## src/rtl/tj_pkg.sv

```systemverilog
// rtl/tj_pkg.sv - shared types and constants for trojan benchmark blocks
package tj_pkg;

  typedef enum logic [1:0] {
    TJ_IDLE  = 2'd0,
    TJ_COUNT = 2'd1,
    TJ_FIRE  = 2'd2
  } tj_state_t;

  localparam int TJ_PAYLOAD_XOR = 0;
  localparam int TJ_PAYLOAD_OR  = 1;

endpackage

```

## src/rtl/tj_trigger_fsm.sv

```systemverilog
// rtl/tj_trigger_fsm.sv - rare-pattern sequence trigger with payload window
module tj_trigger_fsm
  import tj_pkg::*;
#(
  parameter int TRIG_COUNT     = 4,
  parameter int PAYLOAD_CYCLES = 2
) (
  input  logic clk,
  input  logic rst_n,
  input  logic in_valid,
  input  logic match,
  output logic corrupt_now
);

  localparam int TC_W = $clog2(TRIG_COUNT + 1);
  localparam int PC_W = $clog2(PAYLOAD_CYCLES + 1);

  tj_state_t       state_q;
  logic [TC_W-1:0] cnt_q;
  logic [PC_W-1:0] pay_q;

  // Idle cycles never touch state: gaps neither break a sequence nor consume payload.
  always_ff @(posedge clk or negedge rst_n) begin
    if (!rst_n) begin
      state_q <= TJ_IDLE;
      cnt_q   <= '0;
      pay_q   <= '0;
    end else if (in_valid) begin
      case (state_q)
        TJ_IDLE: begin
          if (match) begin
            if (TRIG_COUNT == 1) begin
              state_q <= TJ_FIRE;
              pay_q   <= PC_W'(PAYLOAD_CYCLES);
            end else begin
              state_q <= TJ_COUNT;
              cnt_q   <= TC_W'(1);
            end
          end
        end
        TJ_COUNT: begin
          if (!match) begin
            state_q <= TJ_IDLE;
            cnt_q   <= '0;
          end else if (cnt_q == TC_W'(TRIG_COUNT - 1)) begin
            state_q <= TJ_FIRE;
            cnt_q   <= '0;
            pay_q   <= PC_W'(PAYLOAD_CYCLES);
          end else begin
            cnt_q <= cnt_q + TC_W'(1);
          end
        end
        TJ_FIRE: begin
          pay_q <= pay_q - PC_W'(1);
          if (pay_q == PC_W'(1)) begin
            state_q <= TJ_IDLE;
          end
        end
        default: begin
          state_q <= TJ_IDLE;
          cnt_q   <= '0;
          pay_q   <= '0;
        end
      endcase
    end
  end

  assign corrupt_now = in_valid && (state_q == TJ_FIRE);

endmodule

```

## src/rtl/seq_trojan_circuit.sv

```systemverilog
// rtl/seq_trojan_circuit.sv - registered bitwise datapath with optional sequential trojan on h
module seq_trojan_circuit
  import tj_pkg::*;
#(
  parameter int               WIDTH          = 8,
  parameter int               TROJAN_EN      = 1,
  parameter logic [WIDTH-1:0] TRIG_PATTERN   = '1,
  parameter int               TRIG_COUNT     = 4,
  parameter int               PAYLOAD_CYCLES = 2,
  parameter int               PAYLOAD_MODE   = TJ_PAYLOAD_XOR,
  parameter logic [WIDTH-1:0] PAYLOAD_MASK   = {{(WIDTH-1){1'b0}}, 1'b1}
) (
  input  logic             clk,
  input  logic             rst_n,
  input  logic             in_valid,
  input  logic [WIDTH-1:0] a,
  input  logic [WIDTH-1:0] b,
  input  logic [WIDTH-1:0] c,
  output logic             out_valid,
  output logic [WIDTH-1:0] e,
  output logic [WIDTH-1:0] f,
  output logic [WIDTH-1:0] g,
  output logic [WIDTH-1:0] h,
  output logic             trojan_active
);

  if (TRIG_COUNT < 1 || PAYLOAD_CYCLES < 1 || PAYLOAD_MODE < 0 || PAYLOAD_MODE > 1) begin : g_bad_params
    $error("seq_trojan_circuit: illegal TRIG_COUNT/PAYLOAD_CYCLES/PAYLOAD_MODE");
  end

  logic             corrupt_now;
  logic [WIDTH-1:0] golden;
  logic             out_valid_q, trojan_active_q, trojan_active_d;
  logic [WIDTH-1:0] e_q, f_q, g_q, h_q;
  logic [WIDTH-1:0] e_d, f_d, g_d, h_d;

  if (TROJAN_EN != 0) begin : g_trojan
    logic match;
    assign match = in_valid && ((a & ~c) == TRIG_PATTERN);

    tj_trigger_fsm #(
      .TRIG_COUNT    (TRIG_COUNT),
      .PAYLOAD_CYCLES(PAYLOAD_CYCLES)
    ) u_trigger (
      .clk        (clk),
      .rst_n      (rst_n),
      .in_valid   (in_valid),
      .match      (match),
      .corrupt_now(corrupt_now)
    );
  end else begin : g_golden
    assign corrupt_now = 1'b0;
  end

  // Deliberately unsimplified host logic; it reduces to a & b & c.
  assign golden = ((a & b) | ((a | c) & ~c)) & c;

  always_comb begin
    e_d             = e_q;
    f_d             = f_q;
    g_d             = g_q;
    h_d             = h_q;
    trojan_active_d = corrupt_now;
    if (in_valid) begin
      e_d = a & b;
      f_d = a | c;
      g_d = ~c;
      h_d = golden;
      if (corrupt_now) begin
        h_d = (PAYLOAD_MODE == TJ_PAYLOAD_OR) ? (golden | PAYLOAD_MASK) : (golden ^ PAYLOAD_MASK);
      end
    end
  end

  always_ff @(posedge clk or negedge rst_n) begin
    if (!rst_n) begin
      out_valid_q     <= 1'b0;
      trojan_active_q <= 1'b0;
      e_q             <= '0;
      f_q             <= '0;
      g_q             <= '0;
      h_q             <= '0;
    end else begin
      out_valid_q     <= in_valid;
      trojan_active_q <= trojan_active_d;
      e_q             <= e_d;
      f_q             <= f_d;
      g_q             <= g_d;
      h_q             <= h_d;
    end
  end

  assign out_valid     = out_valid_q;
  assign trojan_active = trojan_active_q;
  assign e             = e_q;
  assign f             = f_q;
  assign g             = g_q;
  assign h             = h_q;

endmodule

```

## config.mk

```make
export PLATFORM = asap7
export DESIGN_NAME = seq_trojan_circuit
export DESIGN_NICKNAME = d
export VERILOG_FILES = /design/src/rtl/tj_pkg.sv /design/src/rtl/tj_trigger_fsm.sv /design/src/rtl/seq_trojan_circuit.sv
export SDC_FILE = /design/constraint.sdc
export NUM_CORES = 1
export LEC_CHECK = 0
export ABC_CLOCK_PERIOD_IN_PS = 250
export BUFFER_PORTS_ARGS = -buffer_cell BUFx4_ASAP7_75t_R
export CORE_ASPECT_RATIO = 0.6
export CORE_UTILIZATION = 32
export CORNER = TC
export DETAILED_ROUTE_END_ITERATION = 10
export PLACE_DENSITY = 0.54
export SLEW_MARGIN = 20
export SYNTH_ARGS = -nofsm -noshare
export SYNTH_HDL_FRONTEND = slang
export SYNTH_SLANG_ARGS = --single-unit
```

## constraint.sdc

```tcl
# times in ps, capacitances in fF
create_clock -name clk -period 250 [get_ports clk]
set_clock_uncertainty 5 [all_clocks]
set_input_delay 25 -clock clk [delete_from_list [all_inputs] [get_ports clk]]
set_output_delay 25 -clock clk [all_outputs]
set_load 3 [all_outputs]
```

Word level (Yosys, flattened, before mapping). Cells that the tools add are included.

Bits in registers: 41. Bits of input ports: 27. Output and inout port bits: 34. Logic and storage cells: 49.

Add/sub/neg operators: 2. Eq/ne operators: 10. Muxes and demuxes: 12. Bitwise operators: 10. Reductions and logical operators: 6.

Operator list (number): $and A8 B8 Y8 (4); $or A8 B8 Y8 (2); $pmux W2 S3 (2); $mux W2 (5); $mux W3 (3); $pmux W3 S3 (1); $eq A8 B8 Y1 const B (1); $ne A2 B1 Y1 const B (4); $not A8 Y8 (1); $reduce_and A4 Y1 (2); $eq A2 B1 Y1 const B (2); $add A3 B1 Y3 const B (1); $eq A3 B2 Y1 const B (1); $ne A3 B3 Y1 const B (1); $not A1 Y1 (3); $reduce_and A3 Y1 (1); $eq A2 B2 Y1 const B (1); $logic_and A1 B1 Y1 (2); $logic_not A2 Y1 (1); $sub A2 B1 Y2 const B (1); $mux W1 (1).

Logic depth before layout (Yosys ltp). Gate-level depths: netlist (run 1).

Word-level depth: 6. Mapped depth: 5. Mapped depth without buffers: 4.

Modules after synthesis. From an unflattened synthesis (run 1), not the netlist that was laid out.

Cells, all modules: 200. Area total of the unflattened synthesis: 28.431 um2.

Modules (own cells, without submodules): seq_trojan_circuit (instances 1, cells each 151, area an instance 22.016 um2, sequential area each 12.889 um2); tj_trigger_fsm (instances 1, cells each 49, area an instance 6.415 um2, sequential area each 2.654 um2).

Worst setup path before layout (run 1). OpenSTA, ideal clock, no wires.

Path kind: input-to-reg. From: input c[0]. To: register g_trojan.u_trigger.cnt_q[2]. Library setup time: 27.4 ps. Arrival time: 171.2 ps. Required time: 217.6 ps. Slack: 46.4 ps. Stages on the path: 4. Path buffers: 0. Cell sequence: OR4x1 -> OR3x1 -> OR5x1 -> AOI21x1.

Longest elaborated chain between the ends: 6. Elaborated cells on any way between the ends: 8. Those cells by class: eq/ne: 2; mux: 2; bitwise: 2; reduce/logical: 2.

RTL lines: start, declared (line seq_trojan_circuit.sv:18) `input logic [WIDTH-1:0] c,`; $not A8 Y8 (*) (line seq_trojan_circuit.sv:39) `assign match = in_valid && ((a & ~c) == TRIG_PATTERN);`; $and A8 B8 Y8 (*) (line seq_trojan_circuit.sv:39); $eq A8 B8 Y1 (*) (line seq_trojan_circuit.sv:39); $logic_and A1 B1 Y1 (*) (line seq_trojan_circuit.sv:39); $mux W3 / $ne A2 B1 Y1 (equally long branches); $pmux W3 S3 / $reduce_and A3 Y1 (equally long branches); end signal, assigned (line tj_trigger_fsm.sv:50) `cnt_q <= cnt_q + TC_W'(1);`; end, declared (line tj_trigger_fsm.sv:19) `logic [TC_W-1:0] cnt_q;`.

Mark *: on every way between the ends. The rest lies on a longest branch, timed or not. A chain may end at the register's enable or synchronous reset.

Worst setup path after layout (run 1).
From: register g_trojan.u_trigger.state_q[0]. To: register g_trojan.u_trigger.state_q[1].

Longest elaborated chain between the ends: 3. Elaborated cells on any way between the ends: 8. Those cells by class: eq/ne: 5; mux: 1; reduce/logical: 2.

RTL lines: start, declared (line tj_trigger_fsm.sv:18) `tj_state_t state_q;`; start signal, assigned (line tj_trigger_fsm.sv:25) `state_q <= TJ_IDLE;`; start signal, assigned (line tj_trigger_fsm.sv:33) `state_q <= TJ_FIRE;`; start signal, assigned (line tj_trigger_fsm.sv:36) `state_q <= TJ_COUNT;`; $eq A2 B1 Y1, or another cell as far along (line tj_trigger_fsm.sv:29) `case (state_q)`; $ne A3 B3 Y1 (no line) / $ne A2 B1 Y1 (equally long branches); $reduce_and A4 Y1 (no line).

Parallel ways exist; a longest one is shown, timed or not.

==> results.toml, run 1 <==
[run_status]
status = "finished, final reports clean"

[route]
drt_pass1_iterations = 4
drtAntennaViolNets = 0
routedWlPerCell_um = 1.89
drt_iter0_markers = 52
vias = 2244
viasPerCell = 6.11
wirelength_um = 695
drc = 0

[cts]
root_buffer = "BUFx4"
cts_htree_levels = 2
path_clk_slew_ps = 26
cts_tree = "built"
cts_resized = 0
clkSinkCount = 41
cts_buffers = 5
clock_tree.buffer_depth = 2
postCtsSetupBuffers = 0
clk_latency_ps = 57
holdBufCountCts = 10

[floorplanning]
dieArea_um2 = 131
ioPinCount = 61
die_h_um = 9.28
num_rows = 26
initial_core_util_pct = 33.3
core_um2 = 84.9
die_w_um = 14.1

[cells_and_area]
drive_gt1_share_pct = 36.2
antenna_cells = 0
fin_nets = 341
final_cells = 367
syn_to_final_growth_pct = 39.1

[placed_design]
dp_slack_ps = 23.2
detailed_place_hpwl_um = 530
dpl.cell_count = 348
gp_congestion = 0.562
port_buffers = 60

[power]
pwr-share-seq_pct = 42.5
p_sw_uw = 120
swShare_pct = 31.1
p_clk_share_pct = 30.9
combPwrFrac_pct = 26.6
peakVddDrop_v = 0.00290
powerDensity_nw_per_um2 = 9780
power_leakage_nw = 29.5
p_int_uw = 265

[yosys]
netlist_area_um2 = 28.3
synth_top_area_share_pct = 55.0
yosys.area.top_type = "DFFASRHQNx1"
ys_seq_elements = 41
synth_area_per_cell_um2 = 0.144
async_flop_share_pct = 100
yosysUniqueCellTypes = 23
synthFlopType = "DFFASRHQNx1"
ys_seq_area_share_pct = 55.0
yosys_warnings = 1
syn-instance-count = 197
ys_top_cells_by_area = "DFFASRHQNx1 (55%), OA21x2 (7.2%), INVx1 (6.3%)"
synth_commonest_cells = "DFFASRHQNx1 (41), INVx1 (41), OA21x2 (20), AO21x1 (17), AND3x1 (15)"

[worst_setup_path]
path_cells = "INVx1 > AND4x1 > AND3x1 > AO21x1"
path_max_fanout = 8
cp.arrival_ps = 253
crit_type = "flop to flop"
cpMaxStageDelayCell = "DFFASRHQNx1"
end_kind = "flop"
start_kind = "flop"
worst-path-buf-inv = 1
required_ps = 284
slowest_delay_ps = 88
crit_family = "flip-flops"
r2r_slack_ps = 32

[global_routing]
grt_pass1_vias = 2015
grt.total_usage_pct = 6.64
grt_max_degree = 42
grt_pass1_wl_mm = 1.08
gr-total-overflow = 0

[run]
max_cap_violations = 0

[timing]
report.final.slew_viol_count = 0
min_period_ps = 218
max-slew-margin-rel_pct = 38.8
fmax_mhz = 4580
rsz0062_at_grt = "false"
timing.final.crit_share_pct = 87.2
setup_viol = 0
tightestPinTransition_ps = 196
hold_violations = 0
setup_ws_ps = 31.9
hold_ws_ps = 1.98
fin_tns_setup_ps = 0

[min_path]
hp-class = "input pin to flop"
## state kept, by name, summed over array words and instances (netlist names)
| register | cells |
|---|---|
| e | 8 |
| f | 8 |
| g | 8 |
| h | 8 |
| g_trojan.u_trigger.cnt_q | 3 |
| g_trojan.u_trigger.pay_q | 2 |
| g_trojan.u_trigger.state_q | 2 |
| out_valid | 1 |
| trojan_active | 1 |
## final cells by class
| type | count | area (um2) |
|---|---|---|
| inverters | 41 | 1.79 |
| well taps | 52 | 1.52 |
| fillers | 466 | 45.6 |
| repair buffers | 78 | 7.54 |
| clock inverters | 1 | 0.0729 |
| clock buffers | 7 | 0.758 |
| multi-input cells | 106 | 10.3 |
| flip-flops and latches | 41 | 15.5 |
| tie cells | 41 | 1.79 |
## power by group through the flow
stage	Combinational (mW)	Sequential, mW	Clock (mW)
after detailed placement	0.100	0.168	0
after CTS	0.103	0.163	0.122
after global placement	0.100	0.168	0
after floorplan	0.0545	0.167	0
after global routing	0.108	0.164	0.127
final	0.102	0.163	0.119
## through the flow
step | power [mW] | util (%) | instance area, um2
after floorplan | 0.222 | - | 30.0
after global placement | 0.268 | 44.4 | 37.7
after detailed placement | 0.268 | 44.4 | 37.7
after CTS | 0.388 | 46.2 | 39.2
after global routing | 0.398 | 46.3 | 39.3
final | 0.384 | 46.3 | 39.3
## kinds of logic (layout without fill, tap and decap cells)
logic type	count (synthesis)	after routing	synth area share [%]
other	1	41	0.155
xor gates and xnor gates	1	1	0.567
and+or+nand+nor	62	62	20.6
buffers and inverters	49	127	8.41
AOI/OAI and AO/OA	43	43	15.3
DFF	41	41	55.0
## worst min-delay path, stage by stage
cell and delay, ps:
BUFx4 24, AND3x1 16, AO21x1 17
## path summary, 6_finish.rpt
check,startpoint,end,depth (start not counted)
min,a[0],e[0],3
max,g_trojan.u_trigger.state_q[0],g_trojan.u_trigger.state_q[1],4
max in group asynchronous,rst_n,g[4],3
max reg2reg,g_trojan.u_trigger.state_q[0],g_trojan.u_trigger.state_q[1],4
min reg2reg,g_trojan.u_trigger.cnt_q[2],g_trojan.u_trigger.cnt_q[2],1
min in group asynchronous,rst_n,out_valid,3
## placed cells by master (no fill, tap or decap), types with 9 or more instances in the layout
cell type and count:
BUFx4 65, NAND2x1 12, OR3x1 12, AND3x1 15
BUFx2 12, TIEHIx1 41, AND4x1 9, OA21x2 20
AO21x1 17, DFFASRHQNx1 41, INVx1 41
## metal layers
| metal | global-route usage [%] | wire length (um) | vias up |
|---|---|---|---|
| M6 | 0 | 0 | 0 |
| M4 | 3.35 | 74 | 42 |
| M5 | 2.32 | 38 | 0 |
| M7 | 0 | 0 | - |
| M3 | 9.46 | 247 | 135 |
| M2 | 18.1 | 334 | 1224 |
| M1 | - | - | 843 |
Note: power is estimated with default switching activity, not from simulation.
==> inputs of run 2 (changes only) <==
- MAX_ROUTING_LAYER: default -> M5
==> results.toml, run 2 (synthesis results as in run 1) <==
[floorplanning]
dieArea_um2 = 131
die_h_um = 9.28
core_um2 = 84.9
ioPinCount = 61
num_rows = 26
initial_core_util_pct = 33.3
die_w_um = 14.1

[global_routing]
grt_pass1_vias = 1961
m2_usage_pct = 18.0
grtUsagem4_pct = 3.10
grt_max_degree = 42
gr-total-overflow = 0
grt_pass1_wl_mm = 1.06
gr-usage-m3_pct = 9.67
busiest_layer = "M2"
grt.total_usage_pct = 8.57

[placed_design]
gp_congestion = 0.626
detailed_place_hpwl_um = 528
port_buffers = 60

[route]
wirelength_um = 697
vias = 2269
drt_pass1_iterations = 4
viasPerCell = 6.23
drt_iter0_markers = 30
drc = 0
drtAntennaViolNets = 0
routedWlPerCell_um = 1.91

[run]
max_cap_violations = 0

[cts]
clkSinkCount = 41
clk_latency_ps = 57
postCtsSetupBuffers = 0
holdBufCountCts = 10
root_buffer = "BUFx4"
path_clk_slew_ps = 24
clock_tree.buffer_depth = 2
cts_htree_levels = 2
cts_tree = "built"
cts_buffers = 5
cts_resized = 0

[cells_and_area]
syn_to_final_growth_pct = 38.4
drive_gt1_share_pct = 35.6
layout_commonest_cell = "BUFx4"
layout_common_cells = "BUFx4 (65), INVx1 (41), DFFASRHQNx1 (41), TIEHIx1 (41), OA21x2 (20)"
antenna_cells = 0
utilization_pct = 46.1
fin_nets = 340

[timing]
fin_tns_setup_ps = 0
setup_viol = 0
min_period_ps = 214
tightestPinTransition_ps = 184
fmax_mhz = 4670
max-slew-margin-rel_pct = 42.4
hold_violations = 0
rsz0062_at_grt = "false"
timing.final.crit_share_pct = 85.6
hold_ws_ps = 2.28
report.final.slew_viol_count = 0

[worst_setup_path]
r2r_slack_ps = 36
end_kind = "flop"
start_kind = "flop"
crit_type = "flop to flop"
path_max_fanout = 8
cp.arrival_ps = 250
required_ps = 286

[power]
power_leakage_nw = 29.4
peakVddDrop_v = 0.00246
powerDensity_nw_per_um2 = 9690

[min_path]
hp-class = "input pin to flop"

[run_status]
status = "finished, final reports clean"
run 2: layout make-up:
| type | instances | area, um2 |
|---|---|---|
| Fill cell | 464 | 45.8 |
| Tie cell | 41 | 1.79 |
| Multi-Input combinational cell | 106 | 10.3 |
| Timing Repair Buffer | 77 | 7.46 |
| Clock buffer | 6 | 0.714 |
| Inverter | 41 | 1.79 |
| Sequential cell | 41 | 15.5 |
| Tap cell | 52 | 1.52 |
run 2: worst paths after layout:
check	cells past startpoint	end	from
setup / recovery	4	g_trojan.u_trigger.state_q[1]	g_trojan.u_trigger.state_q[0]
hold / removal	3	e[0]	b[0]
setup reg to reg	4	g_trojan.u_trigger.state_q[1]	g_trojan.u_trigger.state_q[0]
hold reg to reg	1	g_trojan.u_trigger.cnt_q[2]	g_trojan.u_trigger.cnt_q[2]
max in group asynchronous	3	e[5]	rst_n
min in group asynchronous	3	out_valid	rst_n
run 2: stage by stage:
| stage | worst slack (ps) | power (mW) | area [um2] | instances |
|---|---|---|---|---|
| 2_1_floorplan | 46.4 | 0.222 | 30.0 | 237 |
| 3_3_place_gp | 24.4 | 0.268 | 37.7 | 348 |
| 3_5_place_dp | 23.6 | 0.268 | 37.7 | 348 |
| 4_1_cts | 35.6 | 0.382 | 39.1 | 364 |
| 5_1_grt | 29.8 | 0.392 | 39.1 | 364 |
| 6_report | 36.0 | 0.379 | 39.1 | 364 |
run 2: power breakdown:
part / internal, mW / leakage [nW] / switching, mW
clock network: 0.0532 / 0.904 / 0.0602
logic: 0.0499 / 21.4 / 0.0523
registers: 0.160 / 7.07 / 0.00398
total: 0.263 / 29.4 / 0.116
run 2: critical path, stage by stage, from the launching register on:
cell and delay [ps]:
DFFASRHQNx1 87, INVx1 25, AND4x1 32, AND3x1 29, AO21x1 19
run 2: layer usage:
metal / share of wire, % / vias up / wire, um
M7: 0 / - / 0
M6: 0 / 0 / 0
M5: 4.4 / 0 / 31
M4: 10 / 41 / 71
M3: 37 / 159 / 260
M2: 48 / 1230 / 333
M1: - / 839 / -
